## src/rtl/serial_arith_pkg.sv

```systemverilog
// -----------------------------------------------------------------------------
// serial_arith_pkg
//   Shared definitions for the bit-serial arithmetic unit: the FSM state
//   encoding and the default operand width.
//   No ports (package).
// -----------------------------------------------------------------------------
`timescale 1ns/1ps
package serial_arith_pkg;

   // Controller states of the serial adder/subtractor
   typedef enum logic [1:0] {
      S_IDLE  = 2'd0,
      S_SHIFT = 2'd1,
      S_DONE  = 2'd2
   } state_e;

   // Default operand/result width
   localparam int DEFAULT_WIDTH = 8;

endpackage : serial_arith_pkg

```

## src/rtl/full_adder.sv

```systemverilog
// -----------------------------------------------------------------------------
// full_adder
//   1-bit full adder cell.
//   Ports:
//     in1, in2 : addend bits
//     cin      : carry in
//     out      : sum bit
//     cout     : carry out
// -----------------------------------------------------------------------------
`timescale 1ns/1ps
module full_adder (
   input  logic in1,
   input  logic in2,
   input  logic cin,
   output logic out,
   output logic cout
);

   // Sum and majority-carry
   always_comb begin
      out  = in1 ^ in2 ^ cin;
      cout = (in1 & in2) | (in1 & cin) | (in2 & cin);
   end

endmodule : full_adder

```

## src/rtl/serial_add_sub.sv

```systemverilog
// -----------------------------------------------------------------------------
// serial_add_sub
//   Bit-serial two's-complement adder/subtractor. Operands are captured on an
//   accepted start and processed one bit per clock, LSB first, through a
//   single full_adder cell. Subtraction is a + ~b + 1 (carry-in = 1).
//   Ports:
//     clk       : clock, rising edge
//     rst_n     : synchronous active-low reset
//     start     : request, sampled only while idle
//     sub       : 0 = a+b, 1 = a-b (sampled with start)
//     a, b      : WIDTH-bit operands (sampled with start)
//     busy      : high while shifting and in the done cycle
//     done      : one-cycle pulse, result/cout/overflow valid
//     result    : sum/difference, held until the next accepted start
//     cout      : final carry (for sub: 1 = no borrow)
//     overflow  : signed overflow
// -----------------------------------------------------------------------------
`timescale 1ns/1ps
module serial_add_sub
   import serial_arith_pkg::*;
#(
   parameter int WIDTH = DEFAULT_WIDTH
) (
   input  logic             clk,
   input  logic             rst_n,
   input  logic             start,
   input  logic             sub,
   input  logic [WIDTH-1:0] a,
   input  logic [WIDTH-1:0] b,
   output logic             busy,
   output logic             done,
   output logic [WIDTH-1:0] result,
   output logic             cout,
   output logic             overflow
);

   localparam int CNT_W = $clog2(WIDTH);
   localparam logic [CNT_W-1:0] CNT_LAST = CNT_W'(WIDTH - 1);

   state_e           state_q,    state_d;
   logic [WIDTH-1:0] a_sh_q,     a_sh_d;
   logic [WIDTH-1:0] b_sh_q,     b_sh_d;
   logic             carry_q,    carry_d;
   logic [CNT_W-1:0] cnt_q,      cnt_d;
   logic [WIDTH-1:0] result_q,   result_d;
   logic             cout_q,     cout_d;
   logic             overflow_q, overflow_d;
   logic             busy_q,     busy_d;
   logic             done_q,     done_d;

   logic             fa_s;
   logic             fa_c;

   full_adder u_fa (
      .in1  (a_sh_q[0]),
      .in2  (b_sh_q[0]),
      .cin  (carry_q),
      .out  (fa_s),
      .cout (fa_c)
   );

   // Next-state, datapath and registered-output decode
   always_comb begin
      state_d    = state_q;
      a_sh_d     = a_sh_q;
      b_sh_d     = b_sh_q;
      carry_d    = carry_q;
      cnt_d      = cnt_q;
      result_d   = result_q;
      cout_d     = cout_q;
      overflow_d = overflow_q;
      busy_d     = busy_q;
      done_d     = 1'b0;

      case (state_q)
         S_IDLE: begin
            if (start) begin
               // Subtraction: invert b and inject the +1 through the carry-in
               a_sh_d  = a;
               b_sh_d  = sub ? ~b : b;
               carry_d = sub;
               cnt_d   = {CNT_W{1'b0}};
               busy_d  = 1'b1;
               state_d = S_SHIFT;
            end else begin
               busy_d  = 1'b0;
            end
         end
         S_SHIFT: begin
            a_sh_d   = {1'b0, a_sh_q[WIDTH-1:1]};
            b_sh_d   = {1'b0, b_sh_q[WIDTH-1:1]};
            // Sum bits enter at the MSB so the LSB lands at bit 0 after WIDTH shifts
            result_d = {fa_s, result_q[WIDTH-1:1]};
            carry_d  = fa_c;
            if (cnt_q == CNT_LAST) begin
               // carry_q here is the carry into the MSB
               cout_d     = fa_c;
               overflow_d = carry_q ^ fa_c;
               done_d     = 1'b1;
               state_d    = S_DONE;
            end else begin
               cnt_d      = cnt_q + {{(CNT_W-1){1'b0}}, 1'b1};
            end
         end
         S_DONE: begin
            busy_d  = 1'b0;
            state_d = S_IDLE;
         end
         default: begin
            busy_d  = 1'b0;
            state_d = S_IDLE;
         end
      endcase
   end

   // State and datapath registers with synchronous reset
   always_ff @(posedge clk) begin
      if (!rst_n) begin
         state_q    <= S_IDLE;
         a_sh_q     <= {WIDTH{1'b0}};
         b_sh_q     <= {WIDTH{1'b0}};
         carry_q    <= 1'b0;
         cnt_q      <= {CNT_W{1'b0}};
         result_q   <= {WIDTH{1'b0}};
         cout_q     <= 1'b0;
         overflow_q <= 1'b0;
         busy_q     <= 1'b0;
         done_q     <= 1'b0;
      end else begin
         state_q    <= state_d;
         a_sh_q     <= a_sh_d;
         b_sh_q     <= b_sh_d;
         carry_q    <= carry_d;
         cnt_q      <= cnt_d;
         result_q   <= result_d;
         cout_q     <= cout_d;
         overflow_q <= overflow_d;
         busy_q     <= busy_d;
         done_q     <= done_d;
      end
   end

   assign busy     = busy_q;
   assign done     = done_q;
   assign result   = result_q;
   assign cout     = cout_q;
   assign overflow = overflow_q;

endmodule : serial_add_sub
```

## config.mk

```make
export PLATFORM = ihp-sg13g2
export DESIGN_NAME = serial_add_sub
export DESIGN_NICKNAME = d
export VERILOG_FILES = /design/src/rtl/serial_arith_pkg.sv /design/src/rtl/full_adder.sv /design/src/rtl/serial_add_sub.sv
export SDC_FILE = /design/constraint.sdc
export NUM_CORES = 1
export LEC_CHECK = 0
export BUFFER_PORTS_ARGS = -buffer_cell sg13g2_buf_2
export CAP_MARGIN = 20
export CORE_ASPECT_RATIO = 1.2
export CORE_MARGIN = 18
export CORE_UTILIZATION = 40
export DETAILED_ROUTE_END_ITERATION = 8
export GPL_TIMING_DRIVEN = 0
export PLACE_DENSITY = 0.7
export SETUP_SLACK_MARGIN = 0.05
export SLEW_MARGIN = 20
export SYNTH_ARGS = -nofsm -noshare
export SYNTH_HDL_FRONTEND = slang
export SYNTH_HIERARCHICAL = 1
export SYNTH_SLANG_ARGS = --single-unit
export TNS_END_PERCENT = 50
```

## constraint.sdc

```tcl
create_clock -name clk -period 1.3 [get_ports clk]
set_input_delay 0.195 -clock clk [delete_from_list [all_inputs] [get_ports clk]]
set_output_delay 0.195 -clock clk [all_outputs]
set_load 0.02 [all_outputs]
```

Yosys cells after proc, flatten, opt, wreduce, memory -nomap -nowiden:

Cells that the tools add are included.

* register bits: 34
* output and inout port bits: 12
* word-level logic and storage cells: 48

* $add $sub $neg: 1
* eq/ne operators: 5
* multiplexer cells: 16
* bitwise gates (word level): 9
* reduce and logical (&&, ||, !) cells: 7

Operators with widths (number)
* $pmux 8 s2: 2
* $mux 8: 3
* $not 8->8: 1
* $reduce_and 2->1: 4
* $mux 3: 2
* $ne 2x2->1 const B: 3
* $pmux 3 s2: 1
* $mux 2: 2
* $pmux 1 s2: 2
* $pmux 2 s2: 1
* $add 3x1->3 const B: 1
* $and 1x1->1: 3
* $eq 3x3->1 const B: 1
* $mux 1: 3
* $reduce_and 3->1: 1
* $xor 1x1->1: 3
* $eq 2x1->1 const B: 1
* $logic_not 2->1: 1
* $or 1x1->1: 2
* $reduce_bool 2->1: 1

Logic depth before layout (Yosys ltp):

Gate-level depths: netlist (run 1).

* depth in word-level cells: 4
* depth in mapped cells: 6
* mapped depth without buffers: 5

Cells and area by module:

The synthesis (run 1) kept the hierarchy.

Modules (own cells, without submodules)
* serial_add_sub: instances 1, cells each 182, area each 3124.2 um2
* full_adder: instances 1, cells each 5, area each 52.6 um2

Least setup slack after synthesis (run 1):

No wires, ideal clock.

* path kind: flip-flop to flip-flop
* start point: reg state_q[1]
* end point: reg overflow_q, in the netlist overflow
* arrival: 671 ps
* setup slack: 503 ps
* stages on the path, launching flop included: 7
* path buffers: 2
* path through: dfrbpq_1 nand2b_2 buf_8 buf_16 nor2_2 nor2_1 nor3_2

* cells in the longest elaborated chain, start to end: 2

Ends and longest elaborated chain
* start: declaration: line serial_add_sub.sv:40 `state_e state_q, state_d;`
* start signal: assignment: line serial_add_sub.sv:130 `state_q <= state_d;`
* $eq 2x1->1: line serial_add_sub.sv:75 `case (state_q)`
* $reduce_and 2->1 (no line)
* end signal: assignment: line serial_add_sub.sv:137 `overflow_q <= overflow_d;`
* end: declaration: line serial_add_sub.sv:47 `logic overflow_q, overflow_d;`

Every way passes these cells.
A chain may end at the register's enable or synchronous reset.

Worst setup path in the final report (run 1):

* start point: reg state_q[1]
* end point: reg cout_q, in the netlist cout

* cells in the longest elaborated chain, start to end: 2

Ends and longest elaborated chain
* $eq 2x1->1: line serial_add_sub.sv:75
* $reduce_and 2->1 (no line)
* end signal: assignment: line serial_add_sub.sv:136 `cout_q <= cout_d;`
* end: declaration: line serial_add_sub.sv:46 `logic cout_q, cout_d;`

Every way passes these cells.

==> impl_results.md, run 1 <==
* Crit-path max FO at 8
* DRC errors left at 0
* Sw power at 399 uW
* Leakage dissipation at 0.245 uW
* Utilization after layout at 51.5%
* Number of diodes at 0
* H-tree level count at 3
* Synthesized area at 0.00318 sq mm
* Number of vias per cell at 5.13
* Cell Int Power at 1850 uW
* Crit end category: register
* Vias in the first global route at approximately 1400
* Via count of the routed design at 1410
* Core footprint at 0.00762 sq mm
* GRT Resource Usage Total at 5.23%
* Die Height at between 100 and 150 um
* DP Wirelength at 4180 um
* Fin crit share at 92.1%
* Worst Hold Class: input pin to register
* Final hold violations at 0
* Metal4 routed WL at about 50 um
* Clk sink count at 34
* Maximum clock insertion buffer count at 2
* PwrDens at 572 mW/mm^2
* Initial Utilization at between 40% and 50%
* Yosys Warn Count at 4
* WL per Instance at 19.8 um
* Cts hold-fix bufs at 0
* Unique masters post-synth at 25
* Metal3 wire len at 2140 um
* RR Startpoint: state_q[1]
* Setup violations, final at 0
* Most common cell after layout, fill and taps aside: buf_2
* Min cycle time layout at 1200 ps
* Post-DRT Antenna Nets at 0
* Status: finished, final reports clean
* Layout Area Growth over Synthesis at 23.6%
* Root Buffer: buf_4
* Routed WL at 5460 um
* Crit path kind: register to register
* Yosys reg bits at 34
* Crit. Startpoint: state_q[1]
* CTS buffer count at 9
* Port Buf Inserts at 29
* Tap cell count at 0
* Clk Latency, worst-skew pair at 230 ps
* Post-Route Skew at 4.45 ps
* Most frequent cells in the layout: 37 x buf_2, 34 x nand2_1, 34 x dfrbpq_1, 34 x tiehi, 28 x a21oi_1
* Final GP Congestion at 0.463
* Startpoint types: register
* Area after DPL at 0.00376 sq mm
* WL Metal2 at 3270 um
* DIE AREA at between 0.015 and 0.02 sq mm
* Setup bufs post-CTS at 0
* Power Total at 2240 uW
* Worst endpoint data arrival time at 1300 ps
* F_max at 0.835 GHz
* Post-CTS resize count at 1
* Seq/Total Area, Yosys at 52.4%
* Max-fanout violation count at 0
* Share of post-route cells with drive strength above 1 at around 21%
* RSZ-0062 raised after global routing: yes
* Sequential power share at between 60% and 70%
* Gate Count Post-Synth at 187
* Combinational Power Share at 9.7%
* DRT Pass-1 Iters at 4
* Post-layout instance area at 0.00393 sq mm
* Clock group share of total power at 23.5%
* Worst EP required at 1400 ps
* Starting DRT DRC Count at 58
* Chip width at 117 um
* Slew Viols, Final at 0
* Pin count of the biggest net entering global routing at 9
* Max_slew headroom at about nine tenths
* Hold Startpoint: a[5]
* # fillers at 465
* Least-Margin Pin Slew at 295 ps
* CTS clock-pin slew for the worst setup and hold paths at 40 ps
* Switching Fraction at roughly 18%
* Final nets at 291
* Worst vdd ir at 7040 uV
* Row cnt at 25
* First-pass GRT wire length at between 8000 and 9000 um
* # IOs at 32
* Avg Cell Area, Syn at roughly 17 sq um
* Initial antenna violation count at 0
* Global route total overflow at 0
* CTS tree: built
* Max-cap violations at 0
## layer usage
| layer | global-route usage, % | part of all wire [%] | vias up |
|---|---|---|---|
| Metal3 | 7.17 | 39 | 16 |
| Metal4 | 0 | 0.92 | 0 |
| Metal5 | 0 | 0 | - |
| Metal2 | 14.8 | 60 | 598 |
| Metal1 | - | - | 796 |
## kinds of logic after synthesis
group	count (synthesis)	synth area share, %
AO/OA/AOI/OAI	57	17.4
XOR/XNOR	12	5.48
buffers and inverters	14	6.34
flip-flops	34	52.4
multiplexers	1	0.571
other	1	0.228
AND/OR/NAND/NOR	68	17.6
## metrics by stage
| step | setup WS (ps) | setup TNS [ps] | hold slack [ps] | cells |
|---|---|---|---|---|
| after floorplan | 503 | 0 | 295 | 220 |
| after global placement | 397 | 0 | 286 | 249 |
| after detailed placement | -10.7 | -29.3 | 292 | 260 |
| after CTS | 73.2 | 0 | 119 | 275 |
| after global routing | 32.3 | 0 | 118 | 275 |
| final | 103 | 0 | 132 | 275 |
## sequential cells by signal, summed over array words and instances, names as in the netlist
signal,count
cout,1
cnt_q,3
done,1
result,8
carry_q,1
a_sh_q,8
state_q,2
b_sh_q,8
overflow,1
busy,1
## worst max-delay path, cell delays in order, from the launching register on
cell and delay [ps]:
dfrbpq_1 230, nand2b_2 140, buf_8 80, buf_2 140, buf_16 100, buf_1 140, nor2_2 90, nand2_1 70
a21oi_1 70
## area by class of cell
class | count | area [sq um] | share of cell area (%)
plain buffers | 12 | 191 | 4.85
clock buffers | 9 | 131 | 3.33
clock inverters | 6 | 32.7 | 0.832
inverters | 2 | 10.9 | 0.277
multi-input cells | 138 | 1300 | 33.2
flip-flops and latches | 34 | 1670 | 42.4
tie cells | 34 | 247 | 6.28
repair buffers | 40 | 347 | 8.83
## cell usage after synthesis
master	instances	area share, %
dfrbpq_1	34	52
inv_1	2	0.34
xnor2_1	3	1.4
nor3_2	1	0.51
nor2_1	13	3.0
nor2_2	4	1.4
and2_1	1	0.29
a21oi_1	28	8.0
nand3b_1	1	0.40
nor3_1	3	0.86
tiehi	1	0.23
nand2_1	34	7.8
nor2b_2	1	0.40
buf_4	3	1.4
buf_8	2	1.5
buf_2	6	1.7
buf_16	1	1.4
or2_1	7	2.0
xor2_1	9	4.1
a22oi_1	5	1.7
nand3_1	2	0.57
mux2_1	1	0.57
nand2b_2	1	0.46
o21ai_1	17	4.9
a21o_1	7	2.8
## worst paths after layout
path              depth (start not counted)        end  slack [ps]
hold / removal                            3  a_sh_q[5]         130
setup / recovery                          8       cout         100
setup reg to reg                          8       cout         100
hold reg to reg                           2  result[0]         300
## power groups by stage
| stage | clock, uW | sequential, uW | combinational (uW) |
|---|---|---|---|
| final | 526 | 1500 | 218 |
| after global routing | 589 | 1500 | 245 |
| after CTS | 545 | 1500 | 218 |
| after detailed placement | 0 | 1520 | 217 |
| after global placement | 0 | 1510 | 205 |
| after floorplan | 0 | 1510 | 150 |
No activity file was read; power rests on OpenSTA's default activity.
==> run 2, diff against run 1 <==
- clock period: 1.3 -> 1.6 ns (I/O delays scaled with it)
==> run 2 against run 1 <==
  * Hold slack better by 43 ps
  * First-iteration DRC count up 10%
  * Clock skew hardly changed
  * Sequential share of layout area about the same
  * Power is 19% lower
  * Final cell count did not move
  * Critical path depth down 1
  * Clock power shrank 18%
  * Register-to-register slack gained 170 ps
  * Critical path type unchanged
  * Critical endpoint is now result[7]
  * Largest cell class unchanged
  * Highest routed layer unchanged
==> impl_results.md, run 2 (synthesized netlist as in run 1, its figures left out) <==
* Root Buffer: buf_4 (unchanged)
* Worst hold stages at 3 (unchanged)
* Share of post-route cells with drive strength above 1 at 20.7% (was 21.5%)
* Global route total overflow at 0 (unchanged)
* Worst r2r dst: result[7] (was cout)
* Chip width at 117 um (unchanged)
* Number of diodes at 0 (unchanged)
* DRC errors left at 0 (unchanged)
* Row cnt at 25 (unchanged)
* Clk sink count at 34 (unchanged)
* Post-CTS resize count at 0 (was 1)
* Crit path kind: register to register (unchanged)
* Worst EP required at 1700 ps (was 1400 ps)
* Final GP Congestion at 0.463 (unchanged)
* Min cycle time layout at 1330 ps (was 1200 ps)
* Via count of the routed design at 1413 (was 1410)
* Number of vias per cell at 5.14 (was 5.13)
* Critical Path Stages at 7 (was 8)
* WL per Instance at 19.9 um (was 19.8 um)
* CTS clock-pin slew for the worst setup and hold paths at 40 ps (about the same)
* Sequential power share at 66.8% (about the same)
* # IOs at 32 (unchanged)
* RSZ-0062 raised after global routing: no (was yes)
* Post-Route Skew at 4.53 ps (was 4.45 ps)
* Worst vdd ir at 5720 uV (was 7040 uV)
* Combinational Power Share at 9.7% (about the same)
* Critical path's slowest cell: dfrbpq_1 (unchanged)
* Critical-path cell list: nand2b_2, buf_8, buf_1, buf_2, buf_1, nand2_1, a21oi_1 (was nand2b_2, buf_8, buf_2, buf_16, buf_1, nor2_2, nand2_1, a21oi_1)
* GRT Resource Usage Total at 5.23% (unchanged)
* Hold Startpoint: a[5] (unchanged)
* Clk Latency, worst-skew pair at 230 ps (about the same)
* Leakage dissipation at 0.244 uW (was 0.245 uW)
* CTS buffer count at 9 (unchanged)
* DIE AREA at 0.0157 sq mm (unchanged)
* Setup TNS at 0 ps (unchanged)
* Setup bufs post-CTS at 0 (unchanged)
* Crit path largest cell delay at 250 ps (was 230 ps)
* Worst Hold End: a_sh_q[5] (unchanged)
* PwrDens at 465 mW/mm^2 (was 572 mW/mm^2)
* Clock group share of total power at 23.5% (about the same)
* Startpoint types: register (unchanged)
* Final nets at 291 (unchanged)
* Worst endpoint data arrival time at 1430 ps (was 1300 ps)
* Switching Fraction at 17.8% (about the same)
* F_max at 0.751 GHz (was 0.835 GHz)
* Routed WL at 5470 um (was 5460 um)
* Crit end category: register (unchanged)
* RR Startpoint: state_q[1] (unchanged)
* Most frequent cells in the layout: 35 x buf_2, 34 x nand2_1, 34 x dfrbpq_1, 34 x tiehi, 28 x a21oi_1 (was 37 x buf_2, 34 x nand2_1, 34 x dfrbpq_1, 34 x tiehi, 28 x a21oi_1)
* Worst Hold Class: input pin to register (unchanged)
* Core footprint at 0.00762 sq mm (unchanged)
* Reg2reg path depth at 7 (was 8)
* Initial Utilization at 41.7% (unchanged)
* Die Height at 134 um (unchanged)
* Max-cap violations at 0 (unchanged)
* Bufs and invs on worst path at 4 (unchanged)
* Most common cell after layout, fill and taps aside: buf_2 (unchanged)
* Pin count of the biggest net entering global routing at 9 (unchanged)
* Maximum clock insertion buffer count at 2 (unchanged)
* Utilization after layout at 51.5% (about the same)
* Least-Margin Pin Slew at 288 ps (was 295 ps)
* Worst reg-to-reg setup slack at 270 ps (was 100 ps)
* Setup violations, final at 0 (unchanged)
* Fin crit share at 83.3% (was 92.1%)
* Crit-path max FO at 8 (unchanged)
* CTS tree: built (unchanged)
* Starting DRT DRC Count at 64 (was 58)
* Layout Area Growth over Synthesis at 23.5% (was 23.6%)
* Vias in the first global route at 1413 (unchanged)
* DP Wirelength at 4180 um (unchanged)
* Cts hold-fix bufs at 0 (unchanged)
* Post-DRT Antenna Nets at 0 (unchanged)
* Cell Int Power at 1500 uW (was 1850 uW)
* Final hold violations at 0 (unchanged)
* Max_slew headroom at 88.5% (was 88.2%)
* Sw power at 326 uW (was 399 uW)
* Max-fanout violation count at 0 (unchanged)
* Status: finished, final reports clean (unchanged)
* First-pass GRT wire length at 8600 um (unchanged)
* Port Buf Inserts at 29 (unchanged)
* DRT Pass-1 Iters at 4 (unchanged)
* Tap cell count at 0 (unchanged)
* Slew Viols, Final at 0 (unchanged)
* Most frequent CP cell: buf_1
* Delay-heaviest family, CP: buffers and inverters (unchanged)
* H-tree level count at 3 (unchanged)
* Initial antenna violation count at 0 (unchanged)
run 2: stage by stage:
stage	power [uW]	cells	hold WS (ps)	cell area [sq um]	setup slack, ps
after global placement	1400	249	286	3680	652
after global routing	1900	275	163	3920	166
after detailed placement	1410	260	292	3760	289
after floorplan	1350	220	295	3420	803
final	1820	275	175	3920	268
after CTS	1840	275	164	3920	267
run 2: area by class of cell:
type,count,area (sq um)
Fill cell,467,3700
Inverter,2,10.9
Clock inverter,6,32.7
Multi-Input combinational cell,138,1300
Timing Repair Buffer,40,343
Sequential cell,34,1670
Tie cell,34,247
Buffer,12,191
Clock buffer,9,131
run 2: worst min-delay path: cells and delay by family:
| kind | cells | cell delay [ps] |
|---|---|---|
| buffers and inverters | 1 | 60 |
| AO/OA/AOI/OAI | 1 | 50 |
| AND/OR/NAND/NOR | 1 | 30 |
run 2: worst max path at each step:
stage,start,end,slack (ps)
6_report,state_q[1],result[7],270
3_5_place_dp,state_q[1],a_sh_q[1],290
2_1_floorplan,state_q[1],overflow,800
3_3_place_gp,start,b_sh_q[5],650
4_1_cts,state_q[1],result[7],270
5_1_grt,state_q[1],result[7],170
run 2: layer usage:
metal | vias to the layer above | routed length, um | GRT usage [%]
Metal5 | - | 0 | 0
Metal4 | 0 | 47 | 0
Metal3 | 12 | 2140 | 7.17
Metal2 | 605 | 3280 | 14.8
Metal1 | 796 | - | -
run 2: power groups by stage:
stage,clock network (uW),registers (uW),logic [uW]
after CTS,443,1220,177
after floorplan,0,1230,122
after global routing,478,1220,198
after global placement,0,1230,166
final,429,1220,177
after detailed placement,0,1230,176
==> run 3, diff against run 2 <==
- ABC_AREA: unset -> 1
- clock period: 1.6 -> 1.35 ns (I/O delays scaled with it)
==> run 3 against run 2 <==
  * Flip-flop and latch count did not move
  * Die area fell by 2.1%
  * Register-to-register slack about the same
  * Count of clock-buffer cells in the layout did not move
  * Sequential power is 20% higher
  * Power increased by 21%
  * Final cell count rose by 4.7%
  * Largest power group unchanged
  * Synthesized cell count grew 6.4%
  * Sequential share of layout area is 0.92 points higher
==> impl_results.md, run 3 <==
* Global route total overflow at 0 (unchanged)
* DRT Pass-1 Iters at 4 (unchanged)
* Synth cell count leaders: 34 x dfrbpq_1, 33 x nand2_1, 31 x a21oi_1 (was 34 x dfrbpq_1, 34 x nand2_1, 28 x a21oi_1)
* Crit path kind: register to register (unchanged)
* Worst hold stages at 3 (unchanged)
* Gate Count Post-Synth at 199 (was 187)
* Crit path largest cell delay at 200 ps (was 250 ps)
* Maximum clock insertion buffer count at 2 (unchanged)
* CTS buffer count at 9 (unchanged)
* Initial antenna violation count at 0 (unchanged)
* Initial Utilization at 41.0% (was 41.7%)
* Worst endpoint data arrival time at 1170 ps (was 1430 ps)
* Post-synth top area share at 54.0% (was 52.4%)
* First-pass GRT wire length at 8530 um (was 8600 um)
* Setup violations, final at 0 (unchanged)
* Clk Latency, worst-skew pair at 220 ps (was 230 ps)
* CTS tree: built (unchanged)
* Worst reg-to-reg setup slack at 280 ps (was 270 ps)
* Clk sink count at 34 (unchanged)
* WL per Instance at 19.0 um (was 19.9 um)
* Seq/Total Area, Yosys at 54.0% (was 52.4%)
* Share of post-route cells with drive strength above 1 at 18.1% (was 20.7%)
* Max-cap violations at 0 (unchanged)
* DIE AREA at 0.0154 sq mm (was 0.0157 sq mm)
* Min cycle time layout at 1070 ps (was 1330 ps)
* Worst r2r dst: b_sh_q[0] (was result[7])
* Layout Area Growth over Synthesis at 24.5% (was 23.5%)
* Final hold slack at 191 ps (was 175 ps)
* Crit-path max FO at 8 (unchanged)
* Avg Cell Area, Syn at 15.5 sq um (was 17.0 sq um)
* DRC errors left at 0 (unchanged)
* Leakage dissipation at 0.241 uW (was 0.244 uW)
* Yosys Warn Count at 4 (unchanged)
* Post-layout instance area at 0.00384 sq mm (was 0.00392 sq mm)
* Row cnt at 25 (unchanged)
* PwrDens at 573 mW/mm^2 (was 465 mW/mm^2)
* Worst EP required at 1450 ps (was 1700 ps)
* Core footprint at 0.00753 sq mm (was 0.00762 sq mm)
* Cts hold-fix bufs at 0 (unchanged)
* Die Height at 132 um (was 134 um)
* Most frequent cells in the layout: 36 x buf_2, 34 x dfrbpq_1, 34 x tiehi (was 35 x buf_2, 34 x nand2_1, 34 x dfrbpq_1, 34 x tiehi, 28 x a21oi_1)
* Post-CTS resize count at 0 (unchanged)
* Crit end category: register (unchanged)
* Post-DRT Antenna Nets at 0 (unchanged)
* Vias in the first global route at 1418 (was 1413)
* Root Buffer: buf_4 (unchanged)
* Yosys reg bits at 34 (unchanged)
* Routed WL at 5460 um (was 5470 um)
* Final GP Congestion at 0.470 (was 0.463)
* CTS clock-pin slew for the worst setup and hold paths at 40 ps (about the same)
* Pin count of the biggest net entering global routing at 9 (unchanged)
* Number of diodes at 0 (unchanged)
* Startpoint types: register (unchanged)
* Final hold violations at 0 (unchanged)
* Hold Startpoint: a[7] (was a[5])
* H-tree level count at 3 (unchanged)
* Post-Route Skew at 3.65 ps (was 4.53 ps)
* Max_slew headroom at 90.6% (was 88.5%)
* Setup TNS at 0 ps (unchanged)
* Post-synth top flop: dfrbpq_1 (unchanged)
* Status: finished, final reports clean (unchanged)
* DP Wirelength at 4290 um (was 4180 um)
* Least-Margin Pin Slew at 235 ps (was 288 ps)
* F_max at 0.937 GHz (was 0.751 GHz)
* RSZ-0062 raised after global routing: no (unchanged)
* Number of vias per cell at 4.95 (was 5.14)
* Final nets at 304 (was 291)
* Area after DPL at 0.00368 sq mm (was 0.00376 sq mm)
* Worst vdd ir at 3220 uV (was 5720 uV)
* Chip width at 116 um (was 117 um)
* Top-count cell post-synth: dfrbpq_1
* Most common cell after layout, fill and taps aside: buf_2 (unchanged)
* Critical path's slowest cell: dfrbpq_1 (unchanged)
* Reg2reg path depth at 8 (was 7)
* Max-fanout violation count at 0 (unchanged)
* Critical-path cell list: inv_1, nor2_2, buf_2, buf_1, nand2_1, nand2_1, nor2_1, nor2_1 (was nand2b_2, buf_8, buf_1, buf_2, buf_1, nand2_1, a21oi_1)
* Tap cell count at 0 (unchanged)
* Largest cells by area after synthesis: dfrbpq_1 54%, a21oi_1 9.1%, nand2_1 7.8% (was dfrbpq_1 52%, a21oi_1 8.0%, nand2_1 7.8%)
* # fillers at 468 (was 467)
* Port Buf Inserts at 30 (was 29)
* Unique masters post-synth at 20 (was 25)
* Via count of the routed design at 1427 (was 1413)
* Worst Hold Class: input pin to register (unchanged)
* Starting DRT DRC Count at 59 (was 64)
* Setup bufs post-CTS at 0 (unchanged)
* Fin crit share at 79.1% (was 83.3%)
* RR Startpoint: state_q[0] (was state_q[1])
* Synthesized area at 0.00308 sq mm (was 0.00318 sq mm)
* Slew Viols, Final at 0 (unchanged)
* Yosys top cell by area: dfrbpq_1 (unchanged)
* # IOs at 32 (unchanged)
* Worst Hold End: a_sh_q[7] (was a_sh_q[5])
* GRT Resource Usage Total at 5.20% (was 5.23%)
==> run 3: cell count changes after synthesis, sizes merged, moves of 4 or more <==
cell   previous run  this run
inv               2        15
a22oi             5         1
nor2b             1        16
a21oi            28        32
nor2             17        21
a21o              7         0
or2               7         2
==> run 3: kinds of logic (layout without fill, tap and decap cells) <==
kind of cell | after synthesis | count (layout) | share of synthesized area (%)
AOI/OAI and AO/OA | 51 | 51 | 15.2
xor gates and xnor gates | 10 | 10 | 4.71
buffers and inverters | 25 | 81 | 5.47
DFF | 34 | 34 | 54.0
other | 1 | 34 | 0.235
and+or+nand+nor | 78 | 78 | 20.4
==> run 3: metrics by stage <==
step	util (%)	std cells	total power [uW]	worst slack, ps
after detailed placement	48.8	273	1720	177
after CTS	51.0	288	2210	264
after global placement	47.8	262	1700	364
final	51.0	288	2200	283
after floorplan	-	232	1630	556
after global routing	51.0	288	2300	190
==> run 3: how the worst max path moves through the flow <==
| stage | to | from | slack (ps) | cells past startpoint |
|---|---|---|---|---|
| floorplan | overflow | carry_q | 560 | 5 |
| global placement | b_sh_q[0] | start | 360 | 7 |
| detailed placement | cnt_q[2] | rst_n | 180 | 7 |
| CTS | b_sh_q[0] | state_q[0] | 260 | 8 |
| global route | b_sh_q[0] | state_q[0] | 190 | 8 |
| finish | b_sh_q[0] | state_q[0] | 280 | 8 |
==> run 3: metal layers <==
metal   vias to the layer above  wire [um]  GRT usage [%]
Metal5                        -          0              0
Metal4                        0         44              0
Metal3                       13       2140           7.36
Metal2                      603       3270           14.4
Metal1                      811          -              -
==> run 3: final cells by class <==
type                    count  area, sq um  area share (%)
flip-flops and latches     34         1670            43.4
multi-input cells         139         1240            32.4
repair buffers             41          352            9.17
tie cells                  34          247            6.43
clock buffers               9          131            3.40
inverters                  15         85.3            2.22
plain buffers              10         83.5            2.17
clock inverters             6         32.7           0.851
==> run 3: where the power goes <==
| group | switching [uW] | internal, uW |
|---|---|---|
| Clock | 239 | 257 |
| Combinational | 135 | 97.4 |
| Sequential | 28.4 | 1440 |
==> run 3: critical path, delay by kind of cell (launching register included) <==
kind                   cells  cell delay (ps)
flip-flops                 1              200
buffers and inverters      3              380
AND/OR/NAND/NOR            5              370
